Note: the PDK is modified. The flow below ran on ASAP7 with modified .lib files, in which the cells' delays, pin capacitances and power were randomly rescaled. The results are therefore not those of the original ASAP7. The other PDK files (.lef, .gds, wire RC) are unchanged.

--- config.mk ---
export PLATFORM = asap7
export DESIGN_NAME = decoder_scan_sequencer
export DESIGN_NICKNAME = d
export VERILOG_FILES = /design/src/rtl/decoder_scan_sequencer.sv
export SDC_FILE = /design/constraint.sdc
export NUM_CORES = 1
export LEC_CHECK = 0
export ABC_AREA = 1
export BC_NLDM_LIB_FILES = /design/modified/asap7sc7p5t_AO_RVT_FF_nldm_211120.lib /design/modified/asap7sc7p5t_INVBUF_RVT_FF_nldm_220122.lib /design/modified/asap7sc7p5t_OA_RVT_FF_nldm_211120.lib /design/modified/asap7sc7p5t_SIMPLE_RVT_FF_nldm_211120.lib /design/modified/asap7sc7p5t_SEQ_RVT_FF_nldm_220123.lib
export BUFFER_PORTS_ARGS = -buffer_cell BUFx4_ASAP7_75t_R
export CORE_MARGIN = 1
export CORE_UTILIZATION = 37
export CORNER = BC
export CTS_CLUSTER_SIZE = 20
export DETAILED_ROUTE_END_ITERATION = 10
export GPL_TIMING_DRIVEN = 0
export PLACE_DENSITY = 0.53
export SLEW_MARGIN = 25
export SYNTH_ARGS = -nofsm -noshare
export SYNTH_HDL_FRONTEND = slang
export SYNTH_SLANG_ARGS = --single-unit
--- constraint.sdc ---
# times in ps, capacitances in fF
create_clock -name clk -period 530 [get_ports clk]
set_clock_uncertainty 10 [all_clocks]
set_input_delay 79.5 -clock clk [delete_from_list [all_inputs] [get_ports clk]]
set_output_delay 79.5 -clock clk [all_outputs]
set_load 2 [all_outputs]
--- src/rtl/decoder_scan_sequencer.sv ---
`default_nettype none
// ============================================================================
//  Module      : decoder_scan_sequencer
//  Description : Upstream driver for a 2-to-4 line decoder. Produces the
//                select pair (A,B) and the active-low decoder enable.
//                Free-running scan steps through unmasked codes 0..3 with a
//                programmable dwell. Every code is preceded by a blanking gap
//                so decoder outputs never overlap. A req/ack one-shot mode
//                drives a single requested code for one dwell period.
//  Ports       :
//    clk         in   1        system clock, rising edge
//    rst_n       in   1        synchronous reset, active-low
//    scan_en     in   1        1 = continuous scan of unmasked codes
//    dwell       in   DWELL_W  active cycles per code (0 behaves as 1)
//    skip_mask   in   4        bit i = 1 skips code i during scan
//    req         in   1        one-shot request level, held until ack
//    req_addr    in   2        one-shot code
//    ack         out  1        1-cycle pulse, one-shot dwell complete
//    A           out  1        select MSB (code[1])
//    B           out  1        select LSB (code[0])
//    enable      out  1        decoder enable, active-low
//    busy        out  1        1 whenever not idle
//    frame_done  out  1        1-cycle pulse, last unmasked code finished
//  Revision    : 1.0  initial release
// ============================================================================
module decoder_scan_sequencer #(
  parameter int DWELL_W      = 16,
  parameter int BLANK_CYCLES = 2
) (
  input  logic               clk,
  input  logic               rst_n,
  input  logic               scan_en,
  input  logic [DWELL_W-1:0] dwell,
  input  logic [3:0]         skip_mask,
  input  logic               req,
  input  logic [1:0]         req_addr,
  output logic               ack,
  output logic               A,
  output logic               B,
  output logic               enable,
  output logic               busy,
  output logic               frame_done
);

  localparam logic [2:0] S_IDLE     = 3'd0;
  localparam logic [2:0] S_BLANK    = 3'd1;
  localparam logic [2:0] S_DWELL    = 3'd2;
  localparam logic [2:0] S_OS_BLANK = 3'd3;
  localparam logic [2:0] S_OS_DWELL = 3'd4;

  localparam logic [DWELL_W-1:0] C_BLANK_LOAD = DWELL_W'(BLANK_CYCLES - 1);

  logic [2:0]         state_q,      state_d;
  logic [DWELL_W-1:0] cnt_q,        cnt_d;
  logic [1:0]         code_q,       code_d;
  logic [1:0]         resume_q,     resume_d;
  logic               enable_q,     enable_d;
  logic               busy_q,       busy_d;
  logic               ack_q,        ack_d;
  logic               frame_done_q, frame_done_d;

  logic               ack_evt;
  logic               fd_evt;
  logic [1:0]         next_code;
  logic [1:0]         start_code;
  logic               mask_full;
  logic [DWELL_W-1:0] dwell_load;

  // First unmasked code at or after 'start', wrapping 3->0. With every
  // code masked it returns 'start'; callers gate on mask_full.
  function automatic logic [1:0] first_free(input logic [1:0] start,
                                            input logic [3:0] mask);
    logic [1:0] idx;
    first_free = start;
    // Descending so the nearest candidate is the one that sticks.
    for (int k = 3; k >= 0; k--) begin
      idx = start + 2'(k);
      if (!mask[idx]) first_free = idx;
    end
  endfunction

  // True when 'c' is unmasked and every higher code is masked.
  function automatic logic is_last(input logic [1:0] c,
                                   input logic [3:0] mask);
    is_last = !mask[c];
    for (int k = 0; k < 4; k++) begin
      if (k > int'(c) && !mask[2'(k)]) is_last = 1'b0;
    end
  endfunction

  assign mask_full  = &skip_mask;
  assign next_code  = first_free(code_q + 2'd1, skip_mask);
  assign start_code = first_free(resume_q, skip_mask);
  // Counter holds remaining cycles minus one, so dwell of 0 or 1 both give one cycle.
  assign dwell_load = (dwell == '0) ? '0 : dwell - DWELL_W'(1);

  // State register
  always_ff @(posedge clk) begin
    if (!rst_n) begin
      state_q      <= S_IDLE;
      cnt_q        <= '0;
      code_q       <= 2'd0;
      resume_q     <= 2'd0;
      enable_q     <= 1'b1;
      busy_q       <= 1'b0;
      ack_q        <= 1'b0;
      frame_done_q <= 1'b0;
    end else begin
      state_q      <= state_d;
      cnt_q        <= cnt_d;
      code_q       <= code_d;
      resume_q     <= resume_d;
      enable_q     <= enable_d;
      busy_q       <= busy_d;
      ack_q        <= ack_d;
      frame_done_q <= frame_done_d;
    end
  end

  // Next-state logic
  always_comb begin
    state_d  = state_q;
    cnt_d    = cnt_q;
    code_d   = code_q;
    resume_d = resume_q;
    ack_evt  = 1'b0;
    fd_evt   = 1'b0;

    unique case (state_q)
      S_IDLE: begin
        if (req) begin
          state_d = S_OS_BLANK;
          code_d  = req_addr;
          cnt_d   = C_BLANK_LOAD;
        end else if (scan_en && !mask_full) begin
          state_d = S_BLANK;
          code_d  = start_code;
          cnt_d   = C_BLANK_LOAD;
        end
      end

      S_BLANK, S_OS_BLANK: begin
        if (cnt_q == '0) begin
          state_d = (state_q == S_BLANK) ? S_DWELL : S_OS_DWELL;
          cnt_d   = dwell_load;
        end else begin
          cnt_d = cnt_q - DWELL_W'(1);
        end
      end

      S_DWELL: begin
        if (cnt_q != '0) begin
          cnt_d = cnt_q - DWELL_W'(1);
        end else begin
          fd_evt   = is_last(code_q, skip_mask);
          // Remember where the scan continues, whether or not it continues now.
          resume_d = next_code;
          if (req) begin
            state_d = S_OS_BLANK;
            code_d  = req_addr;
            cnt_d   = C_BLANK_LOAD;
          end else if (!scan_en || mask_full) begin
            state_d = S_IDLE;
          end else begin
            state_d = S_BLANK;
            code_d  = next_code;
            cnt_d   = C_BLANK_LOAD;
          end
        end
      end

      S_OS_DWELL: begin
        if (cnt_q != '0) begin
          cnt_d = cnt_q - DWELL_W'(1);
        end else begin
          ack_evt = 1'b1;
          if (scan_en && !mask_full) begin
            state_d = S_BLANK;
            code_d  = start_code;
            cnt_d   = C_BLANK_LOAD;
          end else begin
            state_d = S_IDLE;
          end
        end
      end

      default: begin
        state_d = S_IDLE;
      end
    endcase
  end

  // Output logic: outputs are registered versions of the next state, so
  // enable drops on the edge entering a dwell and rises on the edge leaving it,
  // while A/B only load on the edge entering a blank.
  always_comb begin
    enable_d     = !((state_d == S_DWELL) || (state_d == S_OS_DWELL));
    busy_d       = (state_d != S_IDLE);
    ack_d        = ack_evt;
    frame_done_d = fd_evt;
  end

  assign A          = code_q[1];
  assign B          = code_q[0];
  assign enable     = enable_q;
  assign busy       = busy_q;
  assign ack        = ack_q;
  assign frame_done = frame_done_q;

endmodule
`default_nettype wire

--- asap7_excerpts/config.mk ---
# From asap7/config.mk (excerpt)
# The design's config.mk overrides what is set with ?=.
export DONT_USE_CELLS          = *x1p*_ASAP7* *xp*_ASAP7*
export DONT_USE_CELLS          += SDF* ICG*
export MIN_ROUTING_LAYER       ?= M2
export MIN_CLK_ROUTING_LAYER   ?= M4
export MAX_ROUTING_LAYER       ?= M7
--- asap7_excerpts/tech.lef ---
# From asap7/lef/asap7_tech_1x_201209.lef (excerpt)
LAYER M1
  TYPE ROUTING ;
  DIRECTION VERTICAL ;
  PITCH 0.036 ;
  WIDTH 0.018 ;
END M1
LAYER M2
  TYPE ROUTING ;
  DIRECTION HORIZONTAL ;
  WIDTH 0.018 ;
  PITCH 0.045 0.036 ;
END M2
LAYER M3
  TYPE ROUTING ;
  DIRECTION VERTICAL ;
  PITCH 0.036 ;
  WIDTH 0.018 ;
END M3
LAYER M4
  TYPE ROUTING ;
  DIRECTION HORIZONTAL ;
  PITCH 0.048 ;
  WIDTH 0.024 ;
END M4
LAYER M5
  TYPE ROUTING ;
  DIRECTION VERTICAL ;
  PITCH 0.048 ;
  WIDTH 0.024 ;
END M5
LAYER M6
  TYPE ROUTING ;
  DIRECTION HORIZONTAL ;
  PITCH 0.064 ;
  WIDTH 0.032 ;
END M6
LAYER M7
  TYPE ROUTING ;
  DIRECTION VERTICAL ;
  PITCH 0.064 ;
  WIDTH 0.032 ;
  TYPE ROUTING ;
  DIRECTION VERTICAL ;
END M7
# From asap7/lef/asap7sc7p5t_28_R_1x_220121a.lef (excerpt)
SITE asap7sc7p5t
  CLASS CORE ;
  SIZE 0.054 BY 0.270 ;
END asap7sc7p5t
--- asap7_excerpts/setRC.tcl ---
# From asap7/setRC.tcl (excerpt)
# kohm/um and fF/um, for estimates until the routed wires are extracted.
set_layer_rc -layer M2 -resistance 4.62311E-02 -capacitance 1.84542E-01
set_layer_rc -layer M3 -resistance 3.63251E-02 -capacitance 1.53955E-01
set_layer_rc -layer M4 -resistance 2.03083E-02 -capacitance 1.89434E-01
set_layer_rc -layer M5 -resistance 1.93005E-02 -capacitance 1.71593E-01
set_layer_rc -layer M6 -resistance 1.18619E-02 -capacitance 1.76146E-01
set_layer_rc -layer M7 -resistance 1.25311E-02 -capacitance 1.47030E-01
set_wire_rc -signal -resistance 3.23151E-02 -capacitance 1.73323E-01
set_wire_rc -clock -resistance 5.13971E-02 -capacitance 1.44549E-01
--- asap7_excerpts/modified/cells.lib ---
/* modified .lib (not the original values) */
/* An excerpt, not the whole library; the values are the modified ones that the flow read. It holds,
   for a selection of cell families, the type with the most instances after synthesis of run 1. Some
   cells of the worst setup path after synthesis of run 1 are included. Delay tables are given for
   some arcs of that path, cut to the rows and columns near its slews and loads. Of an arc's
   conditions, only those that set its delay on the path are kept. Further tables are examples, with
   their first few index points only. Units and nominal conditions, the same in each file, are given
   once. Other cells, attributes and tables are omitted. */
/* /design/modified/asap7sc7p5t_AO_RVT_FF_nldm_211120.lib (modified) */
library (asap7sc7p5t_AO_RVT_FF_nldm_211120) {
  delay_model : table_lookup;
  capacitive_load_unit (1,ff);
  leakage_power_unit : "1pW";
  time_unit : "1ps";
  voltage_unit : "1V";
  nom_voltage : 0.77;
  lu_table_template (delay_template_7x7_x1) {
    variable_1 : input_net_transition;
    variable_2 : total_output_net_capacitance;
  }
  cell (AO21x1_ASAP7_75t_R) {
    area : 0.08748;
    leakage_power () {
      value : 46.7486;
    }
    pin (Y) {
      direction : output;
      function : "(A1 * A2) + (B)";
      timing () {
        related_pin : "A1";
        timing_sense : positive_unate;
        timing_type : combinational;
        cell_rise (delay_template_7x7_x1) {
          index_1 ("5, 10");
          index_2 ("0.72, 1.44");
          values ( \
            "22.1499, 26.2361", \
            "23.7271, 27.8199" \
          );
        }
      }
    }
    pin (A1) {
      direction : input;
      capacitance : 0.496006;
    }
    pin (A2) {
      direction : input;
      capacitance : 0.507338;
    }
    pin (B) {
      direction : input;
      capacitance : 0.50757;
    }
  }
}
/* /design/modified/asap7sc7p5t_INVBUF_RVT_FF_nldm_220122.lib (modified) */
library (asap7sc7p5t_INVBUF_RVT_FF_nldm_211120) {
  lu_table_template (delay_template_7x7_x1) {
    variable_1 : input_net_transition;
    variable_2 : total_output_net_capacitance;
  }
  cell (BUFx2_ASAP7_75t_R) {
    area : 0.0729;
    leakage_power () {
      value : 33.9217;
    }
    pin (Y) {
      direction : output;
      function : "A";
      timing () {
        related_pin : "A";
        timing_sense : positive_unate;
        timing_type : combinational;
        cell_rise (delay_template_7x7_x1) {
          index_1 ("5, 10");
          index_2 ("1.44, 2.88, 5.76");
          values ( \
            "17.3246, 20.4468, 25.9833", \
            "19.4062, 22.5206, 28.0604" \
          );
        }
      }
    }
    pin (A) {
      direction : input;
      capacitance : 0.467404;
    }
  }
  cell (INVx1_ASAP7_75t_R) {
    area : 0.04374;
    leakage_power () {
      value : 15.9819;
    }
    pin (Y) {
      direction : output;
      function : "!A";
      timing () {
        related_pin : "A";
        timing_sense : negative_unate;
        timing_type : combinational;
        cell_fall (delay_template_7x7_x1) {
          index_1 ("10, 20, 40, 80, 160");
          index_2 ("2.88, 5.76");
          values ( \
            "15.1217, 23.9062", \
            "19.0973, 28.2614", \
            "24.8634, 36.2424", \
            "31.9479, 47.3838", \
            "40.7817, 60.9721" \
          );
        }
      }
    }
    pin (A) {
      direction : input;
      capacitance : 0.560647;
    }
  }
  cell (INVx3_ASAP7_75t_R) {
    area : 0.0729;
    pin (Y) {
      direction : output;
      function : "!A";
      timing () {
        related_pin : "A";
        timing_sense : negative_unate;
        timing_type : combinational;
        cell_rise (delay_template_7x7_x1) {
          index_1 ("10, 20, 40, 80");
          index_2 ("1.44, 2.88, 5.76, 11.52");
          values ( \
            "7.34669, 9.6344, 13.238, 20.1535", \
            "9.60627, 12.5961, 17.3231, 24.6555", \
            "12.731, 16.8391, 23.2001, 32.8301", \
            "17.1921, 22.6107, 31.2073, 43.8046" \
          );
        }
      }
    }
    pin (A) {
      direction : input;
      capacitance : 1.60675;
    }
  }
}
/* /design/modified/asap7sc7p5t_OA_RVT_FF_nldm_211120.lib (modified) */
library (asap7sc7p5t_OA_RVT_FF_nldm_211120) {
  lu_table_template (delay_template_7x7_x1) {
    variable_1 : input_net_transition;
    variable_2 : total_output_net_capacitance;
  }
  power_lut_template (power_template_7x7_x1) {
    variable_1 : input_transition_time;
    variable_2 : total_output_net_capacitance;
  }
  cell (OAI21x1_ASAP7_75t_R) {
    area : 0.11664;
    leakage_power () {
      value : 52.1975;
    }
    pin (Y) {
      direction : output;
      function : "(!A1 * !A2) + (!B)";
      timing () {
        related_pin : "A2";
        timing_sense : negative_unate;
        timing_type : combinational;
        cell_fall (delay_template_7x7_x1) {
          index_1 ("20, 40, 80");
          index_2 ("0.72, 1.44");
          values ( \
            "8.44922, 10.2557", \
            "10.2701, 12.5017", \
            "12.403, 15.2692" \
          );
        }
      }
      timing () {
        related_pin : "B";
        timing_sense : negative_unate;
        timing_type : combinational;
        when : "(!A1 * A2)";
        cell_fall (delay_template_7x7_x1) {
          index_1 ("10, 20, 40");
          index_2 ("0.72, 1.44");
          values ( \
            "7.86195, 9.46092", \
            "9.76664, 11.8563", \
            "12.2263, 14.9544" \
          );
        }
      }
      internal_power () {
        related_pin : "B";
        when : "(!A1 * A2)";
        rise_power (power_template_7x7_x1) {
          index_1 ("5, 10");
          index_2 ("0.72, 1.44");
          values ( \
            "0.533514, 0.54383", \
            "0.521155, 0.527379" \
          );
        }
      }
    }
    pin (A1) {
      direction : input;
      capacitance : 0.892231;
    }
    pin (A2) {
      direction : input;
      capacitance : 0.776822;
    }
    pin (B) {
      direction : input;
      capacitance : 0.992801;
    }
  }
}
/* /design/modified/asap7sc7p5t_SIMPLE_RVT_FF_nldm_211120.lib (modified) */
library (asap7sc7p5t_SIMPLE_RVT_FF_nldm_250407) {
  lu_table_template (delay_template_7x7) {
    variable_1 : input_net_transition;
    variable_2 : total_output_net_capacitance;
  }
  power_lut_template (power_template_7x7) {
    variable_1 : input_transition_time;
    variable_2 : total_output_net_capacitance;
  }
  cell (AND2x2_ASAP7_75t_R) {
    area : 0.08748;
    cell_leakage_power : 34.728;
    leakage_power () {
      value : 34.728;
    }
    pin (Y) {
      direction : output;
      function : "(A * B)";
      timing () {
        related_pin : "A";
        timing_sense : positive_unate;
        timing_type : combinational;
        cell_rise (delay_template_7x7) {
          index_1 ("5, 10");
          index_2 ("1.44, 2.88, 5.76");
          values ( \
            "22.5761, 26.4418, 33.1102", \
            "24.083, 27.945, 34.6046" \
          );
        }
      }
    }
    pin (A) {
      direction : input;
      capacitance : 0.548561;
    }
    pin (B) {
      direction : input;
      capacitance : 0.559701;
    }
  }
  cell (NAND2x1_ASAP7_75t_R) {
    area : 0.08748;
    cell_leakage_power : 34.3207;
    leakage_power () {
      value : 34.3207;
    }
    pin (Y) {
      direction : output;
      function : "(!A) + (!B)";
    }
    pin (A) {
      direction : input;
      capacitance : 0.949502;
    }
    pin (B) {
      direction : input;
      capacitance : 0.950884;
    }
  }
  cell (NAND2x2_ASAP7_75t_R) {
    area : 0.1458;
    pin (Y) {
      direction : output;
      function : "(!A) + (!B)";
      timing () {
        related_pin : "A";
        timing_sense : negative_unate;
        timing_type : combinational;
        cell_fall (delay_template_7x7) {
          index_1 ("40, 80");
          index_2 ("5.76, 11.52, 23.04");
          values ( \
            "18.9831, 27.5607, 42.7057", \
            "22.9076, 33.4532, 50.878" \
          );
        }
      }
    }
    pin (A) {
      direction : input;
      capacitance : 1.8472;
    }
    pin (B) {
      direction : input;
      capacitance : 1.95515;
    }
  }
  cell (NOR2x1_ASAP7_75t_R) {
    area : 0.08748;
    cell_leakage_power : 20.1841;
    leakage_power () {
      value : 20.1841;
    }
    pin (Y) {
      direction : output;
      function : "(!A * !B)";
      timing () {
        related_pin : "B";
        timing_sense : negative_unate;
        timing_type : combinational;
        cell_rise (delay_template_7x7) {
          index_1 ("40, 80");
          index_2 ("2.88, 5.76");
          values ( \
            "23.2402, 33.4", \
            "30.0005, 43.3372" \
          );
        }
      }
      internal_power () {
        related_pin : "B";
        rise_power (power_template_7x7) {
          index_1 ("5, 10, 20");
          index_2 ("0.72, 1.44, 2.88");
          values ( \
            "0.850854, 0.870518, 0.886332", \
            "0.828992, 0.845299, 0.866789", \
            "0.825129, 0.833403, 0.847108" \
          );
        }
      }
    }
    pin (A) {
      direction : input;
      capacitance : 1.00228;
    }
    pin (B) {
      direction : input;
      capacitance : 1.01585;
    }
  }
  cell (OR2x2_ASAP7_75t_R) {
    area : 0.08748;
    cell_leakage_power : 76.8953;
    leakage_power () {
      value : 76.8953;
    }
    pin (Y) {
      direction : output;
      function : "(A) + (B)";
      timing () {
        related_pin : "A";
        timing_sense : positive_unate;
        timing_type : combinational;
        cell_rise (delay_template_7x7) {
          index_1 ("5, 10");
          index_2 ("1.44, 2.88, 5.76");
          values ( \
            "20.997, 24.4593, 30.5629", \
            "23.2913, 26.7446, 32.8595" \
          );
        }
      }
    }
    pin (A) {
      direction : input;
      capacitance : 0.562637;
    }
    pin (B) {
      direction : input;
      capacitance : 0.560601;
    }
  }
  cell (XOR2x2_ASAP7_75t_R) {
    area : 0.16038;
    cell_leakage_power : 58.3564;
    leakage_power () {
      value : 58.3564;
    }
    pin (Y) {
      direction : output;
      function : "(A * !B) + (!A * B)";
      timing () {
        related_pin : "A";
        timing_sense : non_unate;
        timing_type : combinational;
        cell_rise (delay_template_7x7) {
          index_1 ("5, 10, 20");
          index_2 ("1.44, 2.88");
          values ( \
            "32.6246, 36.2758", \
            "34.6969, 38.354", \
            "38.301, 41.9612" \
          );
        }
      }
    }
    pin (A) {
      direction : input;
      capacitance : 1.00578;
    }
    pin (B) {
      direction : input;
      capacitance : 1.09256;
    }
  }
}
/* /design/modified/asap7sc7p5t_SEQ_RVT_FF_nldm_220123.lib (modified) */
library (asap7sc7p5t_SEQ_RVT_FF_nldm_220123) {
  lu_table_template (delay_template_7x7) {
    variable_1 : input_net_transition;
    variable_2 : total_output_net_capacitance;
  }
  power_lut_template (passive_power_template_7x1) {
    variable_1 : input_transition_time;
  }
  cell (DFFHQNx1_ASAP7_75t_R) {
    area : 0.2916;
    leakage_power () {
      value : 58.7722;
    }
    pin (QN) {
      direction : output;
      function : "IQN";
      timing () {
        related_pin : "CLK";
        timing_sense : non_unate;
        timing_type : rising_edge;
        cell_rise (delay_template_7x7) {
          index_1 ("5, 10");
          index_2 ("1.44, 2.88, 5.76");
          values ( \
            "61.5631, 70.6046, 85.7382", \
            "64.108, 73.1599, 88.3274" \
          );
        }
      }
    }
    pin (CLK) {
      direction : input;
      capacitance : 0.365407;
      internal_power () {
        when : "(!D * !QN)";
        fall_power (passive_power_template_7x1) {
          index_1 ("5, 10");
          values ( \
            "0.722639, 0.716806" \
          );
        }
      }
    }
    pin (D) {
      direction : input;
      capacitance : 0.434945;
    }
    ff (IQN,IQNN) {
      clocked_on : "CLK";
      next_state : "!D";
    }
  }
}
(results with the modified .lib)
# The excerpt's cells in the synthesized netlist of run 1

Cells by type:

| cell type                     | number | area (um^2) |
|---|---|---|
| INVx1                         | 97     | 4.243 |
| OAI21x1                       | 88     | 10.264 |
| NOR2x1                        | 60     | 5.249 |
| NAND2x1                       | 59     | 5.161 |
| DFFHQNx1                      | 27     | 7.873 |
| XOR2x2                        | 10     | 1.604 |
| BUFx2                         | 9      | 0.656 |
| AO21x1                        | 8      | 0.700 |
| AND2x2                        | 6      | 0.525 |
| NAND2x2                       | 5      | 0.729 |
| INVx3                         | 4      | 0.292 |
| OR2x2                         | 2      | 0.175 |
| types not in the excerpt (22) | 85     | 10.629 |
| all cells                     | 460    | 48.099 |

# Cell delays on the worst setup path before layout of run 1

OpenSTA, ideal clock, no wires.

Path kind: reg-to-reg
Launch clock arrival: 0.0 ps

Arcs:

| cell type | timing arc | transitions | slew at the input (ps) | load (fF) | cell delay (ps) |
|---|---|---|---|---|---|
| DFFHQNx1  | CLK->QN    | rise->rise  | 0.0                    | 5.02      | 79.3 |
| INVx1     | A->Y       | rise->fall  | 62.8                   | 3.46      | 31.6 |
| NOR2x1    | B->Y       | fall->rise  | 40.1                   | 4.06      | 27.4 |
| INVx1     | A->Y       | rise->fall  | 37.2                   | 3.56      | 26.7 |
| NAND2x2   | A->Y       | fall->rise  | 33.7                   | 9.70      | 35.2 |
| NAND2x2   | A->Y       | rise->fall  | 47.2                   | 7.71      | 22.7 |
| INVx3     | A->Y       | fall->rise  | 31.2                   | 5.13      | 19.4 |
| OAI21x1   | B->Y       | rise->fall  | 23.7                   | 1.18      | 11.6 |
| NAND3x1   | B->Y       | fall->rise  | 14.0                   | 0.78      | 15.1 |
| OAI21x1   | A2->Y      | rise->fall  | 22.0                   | 1.08      | 9.6 |
| INVx2     | A->Y       | fall->rise  | 11.8                   | 0.43      | 6.6 |

Arrival time: 285.2 ps
Data required time: 495.0 ps
Setup slack: 209.8 ps

(results with the modified .lib)
==> results.txt, run 1 <==
- Clock tree root buffer cell: BUFx4_ASAP7_75t_R
- Hold is met by 38.5 ps.
- Entering global routing, the biggest net connects 16 pins.
* Final Util: 0.427
- Post-CTS clock slew at the launch and capture registers of the worst setup and hold paths: 25 ps
- Leakage Power: 0.0153 uW
- Final number of setup-violating endpoints: 0
- Congestion Overflow GR: 0
- Number of buffers created by CTS: 3
* Final cell count without fillers: 573
* Fmax: 2820 MHz
* Yosys warns: 1
* Portion of the clock cycle consumed by the worst path in the final layout: 0.670
* Proportion of layout cells with a drive suffix above 1: 0.240
* Hold-critical path depth: 5
- In the routed layout, each cell is associated on average with a via count of 5.73.
- Post-CTS setup buffers: 0
- The worst setup path is launched from a flop.
- The clock reaches the later pin of the worst-skew pair after 55 ps.
* Routed WL: 849 um
* Maximum single-stage delay on the critical path: 93 ps
* Arrival time at the worst endpoint: 391 ps
- Reported max-cap violation count: 0
- Post-route DRC violation count: 0
- Synthesized area per cell: 0.105 sq um
* Number of instances resized during post-cts repair: 0
* Hold_buf cts: 0
- STA classifies the critical path endpoint as a flop.
- When the netlist entered floorplanning its net count stood at 486.
- The number of cells on the worst reg-to-reg path is 10.
- The die is 13.4 um tall.
- Detailed placement finished with a half-perimeter wire length of 711 um.
* Share of the synthesized area in the top cell type: 0.213
* Via Count: 3283
* Critical-path cell with the highest stage delay: DFFHQNx1_ASAP7_75t_R
- TritonCTS built the clock tree.
- After detailed routing, the M3 layer carries 421 um of wire.
- Actual slew at the worst max-slew pin: 72.3 ps
* Boundary pin count: 32
- Clock sink count: 27
- Worst setup path category: flop to flop
* Proportion of synthesized chip area in sequential cells: 0.164
- After synthesis, the most frequently instantiated cells are INVx1_ASAP7_75t_R (97), OAI21x1_ASAP7_75t_R (88), NOR2x1_ASAP7_75t_R (60), NAND2x1_ASAP7_75t_R (59), DFFHQNx1_ASAP7_75t_R (27).
- H-tree Lvls: 1
- The max-slew violation total from the final report is 0.
- In the detailed route, the total length drawn on M4 is 28 um.
* Peak supply drop: 3260 uV
- Before antenna repair, the detailed router went through 3 iterations.
- The netlist uses 34 different library cells.
* Vias in the first global route: 3240
- At the worst endpoint, the required time is 565 ps.
- Max-slew headroom: 0.774
* Maximum fanout count along the critical path: 9
- Synth Cell Area: 48.1 sq um
* Number of buffers added on ports: 27
- The detailed router finished its first iteration with 24 violations.
* Total Nets Final: 518
* Most used flip-flop cell after synthesis: DFFHQNx1_ASAP7_75t_R
- Hold Vio Cnt, Final: 0
* Yosys top cell by area: OAI21x1_ASAP7_75t_R
- Cell count after placement: 569
- Adding up every negative setup slack in the final design gives 0 ps.
- Dividing total power by cell area gives a power density of 19200 mW/mm^2.
- Wire length the detailed router placed on M2: 381 um
- After layout, the design draws a total of 1030 uW.
- Tmin final: 355 ps
* Number of register bits inferred by synthesis: 27
- In the synthesized netlist the async set-or-reset flop fraction comes to 0.
- Setup repair after global routing left no endpoint under its margin.
- Number of buffers on the longest clock path: 2
- Leading post-synthesis cells by cell area: OAI21x1_ASAP7_75t_R (21%), DFFHQNx1_ASAP7_75t_R (16%), NOR2x1_ASAP7_75t_R (11%)
- Routability Congestion: 0.532
* Outcome: finished clean
* Critical-path cell list: INVx1 > NOR2x1 > INVx1 > NAND2x2 > NAND2x2 > INVx3 > OAI21x1 > NAND3x1 > OAI21x1 > INVx2
- For this configuration, the core starts out at a cell density of 0.383.
* Number of nets with antenna violations after detailed routing: 0
* Num rows: 41
- The area growth from synthesis to layout is 11.5%.
* GRT Resource Usage Total: 0.0609
* Core area: 126 sq um
- The die covers 180 sq um.
- Cell with the most instances after synthesis: INVx1_ASAP7_75t_R
- N_diodes: 0
- Die X: 13.4 um
- Wire length of the first global-routing pass: 1.44 mm
* Drt wl/cell: 1.48 um
- The cell count after synthesis came out at 460.
- Path type of the worst min-delay path: input pin to flop
-- metrics by stage --
step	cell area (sq um)	setup WS, ps
after global placement	53.2	168
after CTS	53.6	175
after floorplan	48.1	210
after global routing	53.6	159
final	53.6	175
after detailed placement	53.2	169
-- report_power, final --
| part | internal, uW | total, uW | leakage [uW] | switching (uW) |
|---|---|---|---|---|
| Sequential | 129 | 152 | 0.00170 | 23.0 |
| Combinational | 389 | 842 | 0.0135 | 453 |
| Clock | 14.6 | 34.5 | 0.000105 | 19.9 |
-- final timing paths --
kind	start	endpoint	slack, ps
worst max-delay path	state_q[2]	cnt_q[14]	175
worst min register to register	cnt_q[13]	cnt_q[13]	59
worst max register to register	state_q[2]	cnt_q[14]	175
worst min-delay path	rst_n	code_q[1]	39
-- flip-flops by register name, summed over array words and instances, names as in the netlist --
signal      count
frame_done      1
busy            1
code_q          2
enable          1
resume_q        2
ack             1
cnt_q          16
state_q         3
-- cells by family after synthesis --
kind of cell | count (synthesis) | share of synthesized area
simple gates | 166 | 0.355
flops | 27 | 0.164
xor+xnor | 14 | 0.0467
buf+inv | 135 | 0.147
compound gates | 118 | 0.288
-- metal layers --
| layer | global-route usage | up-vias | share of wire |
|---|---|---|---|
| M5 | 0.0142 | 0 | 0.021 |
| M7 | 0 | - | 0 |
| M4 | 0.0107 | 12 | 0.033 |
| M3 | 0.128 | 61 | 0.50 |
| M2 | 0.140 | 1748 | 0.45 |
| M1 | - | 1462 | - |
| M6 | 0 | 0 | 0 |
-- critical path, delay by kind of cell (launching register included) --
family                 cells  cell delay, ps
and+or+nand+nor            4             118
buffers and inverters      4              98
DFF                        1              93
AOI/OAI and AO/OA          2              22
-- placed cells by master (no fill, tap or decap), drive strengths merged --
cell / count
OAI22: 4
DFFHQN: 27
AO21: 8
OAI21: 88
XNOR2: 4
INV: 123
NOR3: 9
AOI21: 5
XOR2: 10
NOR2: 63
AND3: 6
OR3: 2
BUF: 43
OA31: 3
OA211: 2
NAND2: 64
OA21: 8
AND4: 2
OR2: 2
NAND3: 11
AND2: 7
-- area by class of cell --
cell class | count | area, sq um
Clock inverter | 1 | 0.0583
Buffer | 13 | 1.21
Timing Repair Buffer | 27 | 2.76
Fill cell | 703 | 71.9
Tap cell | 82 | 2.39
Inverter | 122 | 5.88
Sequential cell | 27 | 7.87
Clock buffer | 3 | 0.306
Multi-Input combinational cell | 298 | 33.1
(Power assumes the default switching activity.)
==> run 2: changes to the inputs <==
- ABC_AREA: 1 -> 0
- PLACE_DENSITY: 0.53 -> 0.54
- clock period: 530 -> 335 ps (I/O delays scaled with it)
(results with the modified .lib)
==> run 2 against run 1 <==
  * The run now ends with setup timing unresolved
  * Sequential power rose by 55%
  * Fmax fell by 1.8%
  * Cell count fell by 26%
  * Combinational power rose by 28%
  * Sequential share of layout area rose by 3.6 points
  * Die area fell by 23%
  * Clock-buffer cell count did not move
  * Non-clock buffer count rose by 29
  * Clock power rose by 41%
  * First-iteration DRC count rose to 3.1 times the previous value
  * Wire length fell by 1.8%
  * Hold slack got worse by 19 ps
  * Critical path type unchanged
  * Largest cell class unchanged
==> results.txt, run 2 <==
- Proportion of synthesized chip area in sequential cells: 0.224 (+0.0601)
- Hold_buf cts: 0 (unchanged)
- Post-synthesis instance total: 301 (-35%)
- DFFHQNx1_ASAP7_75t_R takes more of the synthesized area than any other cell.
- The overall routed net length was 834 um (-1.8%).
- The critical path required time is 380 ps (-185 ps).
* Synth Cell Area: 35.2 sq um (-27%)
- Clock tree root buffer cell: BUFx2_ASAP7_75t_R
- Drt wl/cell: 1.96 um (+32%)
* Most common cell after layout, fill and taps aside: INVx1_ASAP7_75t_R
- Final number of setup-violating endpoints: 15 (+15)
- Most used flip-flop cell after synthesis: DFFHQNx1_ASAP7_75t_R
- Number of nets with antenna violations after detailed routing: 0 (unchanged)
- Overall Power: 1360 uW (+33%)
- The area share of the largest cell type after synthesis is 0.224 (+0.0104).
* Synthesized area per cell: 0.117 sq um (+12%)
- The initial core utilization is 0.383 (about the same).
- Power density of the placed cells: 31700 mW/mm^2 (+65%)
- Core area: 91.9 sq um (-27%)
* Num rows: 35 (-15%)
* Leading post-synthesis cells by cell area: DFFHQNx1_ASAP7_75t_R (22%), AND3x1_ASAP7_75t_R (6.0%), XNOR2x2_ASAP7_75t_R (5.9%)
- Cell count after placement: 400 (-30%)
- The fraction of the cycle the final worst path needs was 1.08 (+0.409).
- The total die area was 138 sq um (-23%).
- The maximum clock frequency came to 2770 MHz (-1.8%).
- Arrival time at the worst endpoint: 407 ps (+16 ps)
- The number of flip-flops and latches in the synthesized netlist came to 27 (unchanged).
* Outcome: complete, but fails checks
- The die span in y was 11.8 um (-12%).
* Commonest non-fill, non-tap cells in the layout: INVx1_ASAP7_75t_R (38), BUFx4_ASAP7_75t_R (29), DFFHQNx1_ASAP7_75t_R (26), BUFx3_ASAP7_75t_R (24), AND3x1_ASAP7_75t_R (21)
- Hold Vio Cnt, Final: 0 (unchanged)
- Routability Congestion: 0.529 (-0.43%)
- Setup repair after global routing could not meet its margin everywhere.
- Max-slew headroom: 0.660 (-0.114)
- Max Transition Viols Final: 0 (unchanged)
* Clock sink count: 27 (unchanged)
* Worst setup margin: -26.6 ps (-201 ps)
- The number of flip-flops under the largest register name is 16 (unchanged).
* Min Hold Slack: 20.0 ps (-18.5 ps)
- The post-route DRC violation count was 0 (unchanged).
- Number of buffers created by CTS: 3 (unchanged)
* Biggest register: cnt_q
* Half-perimeter wire length after placement: 610 um (-14%)
* Setup crit start kind: flop
- The synthesis warning total is 1 (unchanged).
* Wire length of the first global-routing pass: 1.33 mm (-8.0%)
- The post-detailed-route via-to-cell ratio is 7.01 (+22%).
- The checks that failed: setup timing.
- GRT Resource Usage Total: 0.0744 (+0.0135)
- The latest clock arrival within the worst-skew pair was 50 ps (-4 ps).
- The maximum resistive drop on vdd is 7070 uV (+120%).
- The final critical path time including I/O delays and setup is 362 ps (+6.41 ps).
* Path type of the worst min-delay path: input pin to flop
* Congestion Overflow GR: 0 (unchanged)
- Die X: 11.8 um (-12%)
- In the final layout, the registers with the most flip-flops are cnt_q x16, state_q x3.
- The quantity of I/O buffers inserted on ports came to 29 (+7.4%).
* Final cell count without fillers: 425 (-26%)
* Actual slew at the worst max-slew pin: 109 ps (+36.5 ps)
- The critical path is of the flop to flop type.
- Cell with the most instances after synthesis: INVx1_ASAP7_75t_R
* First-pass iteration count of the detailed router: 4 (+1)
* Post-CTS clock slew at the launch and capture registers of the worst setup and hold paths: 43 ps (+18 ps)
- The number of different library cells in the post-synthesis netlist is 39 (+15%).
* Design area: 43.1 sq um (-20%)
* Proportion of layout cells with a drive suffix above 1: 0.451 (+0.210)
- Synthesized netlist net count: 327 (-33%)
* Vias in the first global route: 2796 (-14%)
* Leakage Power: 0.0134 uW (-12%)
- The number of top-level pins came to 32 (unchanged).
- The share of synthesized flip-flops with an asynchronous set or reset was 0 (unchanged).
- The total number of nets in the final design was 382 (-26%).
- The final total negative setup slack was -154 ps (-154 ps).
* Pin count of the biggest net entering global routing: 17 (+1)
- The total number of vias is 2979 (-9.3%).
- H-tree Lvls: 1 (unchanged)
- Compared with the post-synthesis result, the final layout area differs by 22.5%.
* Layout fillers: 523 (-26%)
- CTS tree: done
- 1st-iter DRT viols: 74 (+210%)
* Element type at the critical path end: flop
- The critical-path maximum fanout was 7 (-2).
* Reported max-cap violation count: 0 (unchanged)
- Cell area after placement: 40.5 sq um (-24%)
- In the synthesized netlist, the cells that appear most often are INVx1_ASAP7_75t_R (38), DFFHQNx1_ASAP7_75t_R (27), AND3x1_ASAP7_75t_R (24), OA21x2_ASAP7_75t_R (20), AO21x1_ASAP7_75t_R (18).
* N_diodes: 0 (unchanged)
- Number of buffers on the longest clock path: 2 (unchanged)
## run 2: cell types whose count changed after synthesis, moves of 8 or more
| cell | previous run | this run |
|---|---|---|
| NOR2x1_ASAP7_75t_R | 60 | 16 |
| XNOR2x2_ASAP7_75t_R | 4 | 13 |
| OR3x1_ASAP7_75t_R | 2 | 10 |
| OR4x1_ASAP7_75t_R | 0 | 9 |
| OA211x2_ASAP7_75t_R | 2 | 14 |
| NAND2x1_ASAP7_75t_R | 59 | 12 |
| AND3x1_ASAP7_75t_R | 4 | 24 |
| OAI21x1_ASAP7_75t_R | 88 | 3 |
| INVx1_ASAP7_75t_R | 97 | 38 |
| AO21x1_ASAP7_75t_R | 8 | 18 |
| OA21x2_ASAP7_75t_R | 8 | 20 |
| INVx2_ASAP7_75t_R | 18 | 0 |
| NAND3x1_ASAP7_75t_R | 9 | 0 |
| AND2x2_ASAP7_75t_R | 6 | 15 |
## run 2: repair_timing
item                       CTS  global route
setup buffers               19             6
resized for setup            5             4
pin swaps                   14            16
setup endpoints to repair   23            21
hold endpoints to repair     0             0
gates cloned                 1             0
## run 2: cells by family (layout without fill, tap and decap cells)
family / count (synthesis) / after routing / synth area share
simple gates: 113 / 113 / 0.316
buf+inv: 57 / 111 / 0.0937
xor+xnor: 16 / 16 / 0.0729
flops: 27 / 27 / 0.224
compound gates: 88 / 88 / 0.293
## run 2: layout make-up
class | count | area [sq um] | area share
clock inverter | 1 | 0.0729 | 0.00169
sequential | 27 | 7.89 | 0.183
buffer | 15 | 1.46 | 0.0338
timing repair buffer | 54 | 5.29 | 0.123
inverter | 38 | 1.66 | 0.0386
tap | 70 | 2.04 | 0.0474
multi-input combinational | 217 | 24.5 | 0.568
clock buffer | 3 | 0.219 | 0.00508
## run 2: worst paths after layout
path         cells past startpoint  slack (ps)         end      start
max                              8         -27    cnt_q[1]   cnt_q[2]
min                              2          20  state_q[1]      rst_n
max reg2reg                      8         -27    cnt_q[1]   cnt_q[2]
min reg2reg                      3          75   cnt_q[15]  cnt_q[15]
## run 2: layer usage
| metal | vias up | global-route usage | routed length, um |
|---|---|---|---|
| M3 | 149 | 0.156 | 411 |
| M7 | - | 0 | 0 |
| M6 | 0 | 0 | 0 |
| M2 | 1618 | 0.173 | 347 |
| M1 | 1193 | - | - |
| M5 | 0 | 0.0148 | 18 |
| M4 | 19 | 0.0143 | 57 |
## run 2: critical path, stage by stage, from the launching register on
cell	delay [ps]
DFFHQNx1_ASAP7_75t_R	73
BUFx6f_ASAP7_75t_R	21
AND5x2_ASAP7_75t_R	43
AND5x2_ASAP7_75t_R	46
BUFx6f_ASAP7_75t_R	22
AO32x2_ASAP7_75t_R	48
NOR3x2_ASAP7_75t_R	20
AO32x1_ASAP7_75t_R	46
AO21x2_ASAP7_75t_R	35
## run 2: power breakdown
| group | leakage, uW | switching, uW | total (uW) | internal (uW) |
|---|---|---|---|---|
| Sequential | 0.00171 | 33.8 | 235 | 201 |
| Clock | 0.0000749 | 34.0 | 48.7 | 14.6 |
| Combinational | 0.0116 | 385 | 1080 | 695 |
## run 2: per-stage QoR
| step | utilization | worst slack [ps] |
|---|---|---|
| 5_1_grt | 0.469 | -32.4 |
| 4_1_cts | 0.463 | -20.3 |
| 2_1_floorplan | - | -38.1 |
| 3_3_place_gp | 0.441 | -63.3 |
| 3_5_place_dp | 0.441 | -64.5 |
| 6_report | 0.469 | -26.6 |
==> run 3: changes to the inputs <==
- CORE_MARGIN: 1 -> 1.5
(results with the modified .lib)
==> run 3 against run 2 <==
  * Sequential cell count did not move
  * Utilization rose by 1.4 points
  * Sequential share of layout area fell by 0.49 points
  * The run still ends with setup timing unresolved
  * Clock-buffer cell count did not move
  * Clock power fell by 2%
  * Via count rose by 1.4%
  * Critical path depth rose by 1
  * Sequential power barely moved
  * Largest power group unchanged
  * Hold slack got worse by 0.50 ps
  * Cell area rose by 2.9%
==> results.txt, run 3 (synthesis results as in run 2) <==
* Max Transition Viols Final: 0 (unchanged)
* Path type of the worst min-delay path: input pin to flop
* Max-slew headroom: 0.678 (+0.0183)
- Number of nets with antenna violations after detailed routing: 0 (unchanged)
- The final global-route overflow total is 0 (unchanged).
- Tmin final: 360 ps (-1.10 ps)
* Design area: 44.4 sq um (+2.9%)
- Half-perimeter wire length after placement: 626 um (+2.7%)
- The total number of nets in the final design was 392 (+2.6%).
* Via Count: 3020 (+1.4%)
* GRT Resource Usage Total: 0.0624 (-0.0120)
* Layout fillers: 518 (-0.96%)
* Final cell count without fillers: 435 (+2.4%)
* Worst-skew pair later-pin latency: 50 ps (about the same)
* Commonest non-fill, non-tap cells in the layout: INVx1_ASAP7_75t_R (38), BUFx3_ASAP7_75t_R (29), BUFx4_ASAP7_75t_R (29), DFFHQNx1_ASAP7_75t_R (25), AND3x1_ASAP7_75t_R (21)
- The critical-path maximum fanout was 4 (-3).
- The number of buffers and inverters on the critical path came to 3 (+1).
- Wire length of the first global-routing pass: 1.34 mm (+0.90%)
- The initial core utilization is 0.383 (unchanged).
- The first-pass iteration count of the detailed router is 3 (-1).
- The die extent in x is 12.8 um (+8.5%).
- The total die area came to 163 sq um (+18%).
- The count of final setup violators is 24 (+9).
- Arrival time at the worst endpoint: 404 ps (-3 ps)
- Violations in the final reports: setup timing
- The clock transition at the registers of the reported paths was 41 ps (-2 ps).
- The count of antenna diodes in the layout is 0 (unchanged).
* Routed WL: 858 um (+2.9%)
- Portion of the clock cycle consumed by the worst path in the final layout: 1.08 (-0.00328)
- The placement row count was 35 (unchanged).
* Worst setup path category: flop to flop
* Crit path max-delay family: simple AND/OR/NAND/NOR gates
- The critical path goes through BUFx6f > AND5x2 > AND5x2 > BUFx6f > AO32x2 > NOR3x2 > BUFx6f > OA211x2 > AO21x1.
- The hold violation total from the final report is 0 (unchanged).
- The area after detailed placement is 40.5 sq um (unchanged).
- The largest registers in the layout are cnt_q x16, state_q x3.
- Number of cells traversed by the worst register-to-register path: 9 (+1)
- The minimum setup slack in the final design came to -25.5 ps (+1.10 ps).
* Per-cell via count in the routed design: 6.94 (-0.95%)
- Element type at the critical path end: flop
* Vias in the first global route: 2749 (-1.7%)
* Outcome: complete, but fails checks
* Boundary pin count: 32 (unchanged)
- The power density of the placed cells came to 33500 mW/mm^2 (+5.8%).
- The routability-driven placement congestion ratio is 0.532 (+0.45%).
* Core area: 91.9 sq um (unchanged)
- Most common cell after layout, fill and taps aside: INVx1_ASAP7_75t_R
- The clock tree buffer depth is 2 (unchanged).
- The share of final-layout standard cells stronger than drive strength 1 is 0.471 (+0.0205).
* H-tree Lvls: 1 (unchanged)
- Setup repair after global routing could not meet its margin everywhere.
* Fmax: 2770 MHz (+0.31%)
- The pin count of the biggest net entering global routing is 17 (unchanged).
- Maximum single-stage delay on the critical path: 72 ps (about the same)
* Number of cells on the critical path: 9 (+1)
- Reported max-cap violation count: 0 (unchanged)
- Biggest register: cnt_q
* Post-route DRC violation count: 0 (unchanged)
- Data required time at the worst endpoint: 378 ps (-2 ps)
- The leakage power figure is 0.0139 uW (+3.6%).
- In this design, the critical path's most frequently occurring cell is BUFx6f_ASAP7_75t_R.
- Hold-critical path depth: 3 (+1)
- Number of buffers created by CTS: 3 (unchanged)
- Critical-path cell with the highest stage delay: DFFHQNx1_ASAP7_75t_R
- The die span in y is 12.8 um (+8.5%).
- The worst-margin pin slew was 103 ps (-5.86 ps).
- Drt wl/cell: 1.97 um (+0.51%)
- Relative to the synthesized area, the layout overhead comes to 26.1%.
- Cell count after placement: 400 (unchanged)
- The maximum resistive drop on vdd was 7930 uV (+12%).
- Clock sink count: 27 (unchanged)
- 1st-iter DRT viols: 104 (+41%)
* CTS tree: done
- The quantity of I/O buffers inserted on ports is 29 (unchanged).
- In this run the clock root is driven by a BUFx2_ASAP7_75t_R.
- The worst setup path is launched from a flop.
- Number of flip-flops in the largest register: 16 (unchanged)
-- run 3: cell types whose count changed in the layout (fill, tap and decap cells not counted), sizes merged --
cell | before | now
BUF | 72 | 82
-- run 3: layer usage --
metal	global-route usage	wire length, um	vias to the layer above
M7	0	0	-
M6	0	0	0
M5	0.0147	24	0
M4	0.0138	53	25
M3	0.130	422	144
M2	0.143	357	1638
M1	-	-	1213
-- run 3: layout make-up --
cell class | instances | area (sq um) | area share
well taps | 70 | 2.04 | 0.0460
flip-flops and latches | 27 | 7.90 | 0.178
repair buffers | 65 | 6.58 | 0.148
multi-input cells | 217 | 24.5 | 0.553
clock inverters | 1 | 0.0729 | 0.00164
plain buffers | 14 | 1.37 | 0.0309
clock buffers | 3 | 0.219 | 0.00493
inverters | 38 | 1.66 | 0.0375
-- run 3: worst min-delay path, stage by stage --
cell and delay [ps]:
BUFx4_ASAP7_75t_R 23, OA21x2_ASAP7_75t_R 17, OA21x2_ASAP7_75t_R 15
-- run 3: through the flow --
| step | TNS, ps | hold slack [ps] | setup WS [ps] | utilization | power (uW) |
|---|---|---|---|---|---|
| 6_report | -335 | 19.5 | -25.5 | 0.483 | 1490 |
| 5_1_grt | -454 | 16.5 | -29.9 | 0.483 | 1530 |
| 4_1_cts | -277 | 17.7 | -25.8 | 0.472 | 1380 |
| 3_5_place_dp | -661 | 73.2 | -61.0 | 0.441 | 1190 |
| 3_3_place_gp | -674 | 73.3 | -62.5 | 0.441 | 1190 |
| 2_1_floorplan | -210 | 54.5 | -38.1 | - | 1080 |
-- run 3: worst paths after layout --
path	endpoint	startpoint	slack [ps]
worst max-delay path	cnt_q[4]	cnt_q[2]	-25
worst min-delay path	cnt_q[15]	dwell[14]	19
worst max register to register	cnt_q[4]	cnt_q[2]	-25
worst min register to register	cnt_q[15]	cnt_q[15]	75
-- run 3: repair_timing --
action                     4_1_cts  5_1_grt
gates resized for setup         10        8
hold buffers                     0        0
hold endpoints to repair         0        0
setup endpoints to repair       23       23
gates cloned                     1        0
pin swaps                       15       18
setup buffers                   24       12
-- run 3: where the power goes --
group          switching [uW]  total, uW  internal [uW]
sequential               34.4        236            202
clock                    33.1       47.8           14.6
combinational             411       1200            790
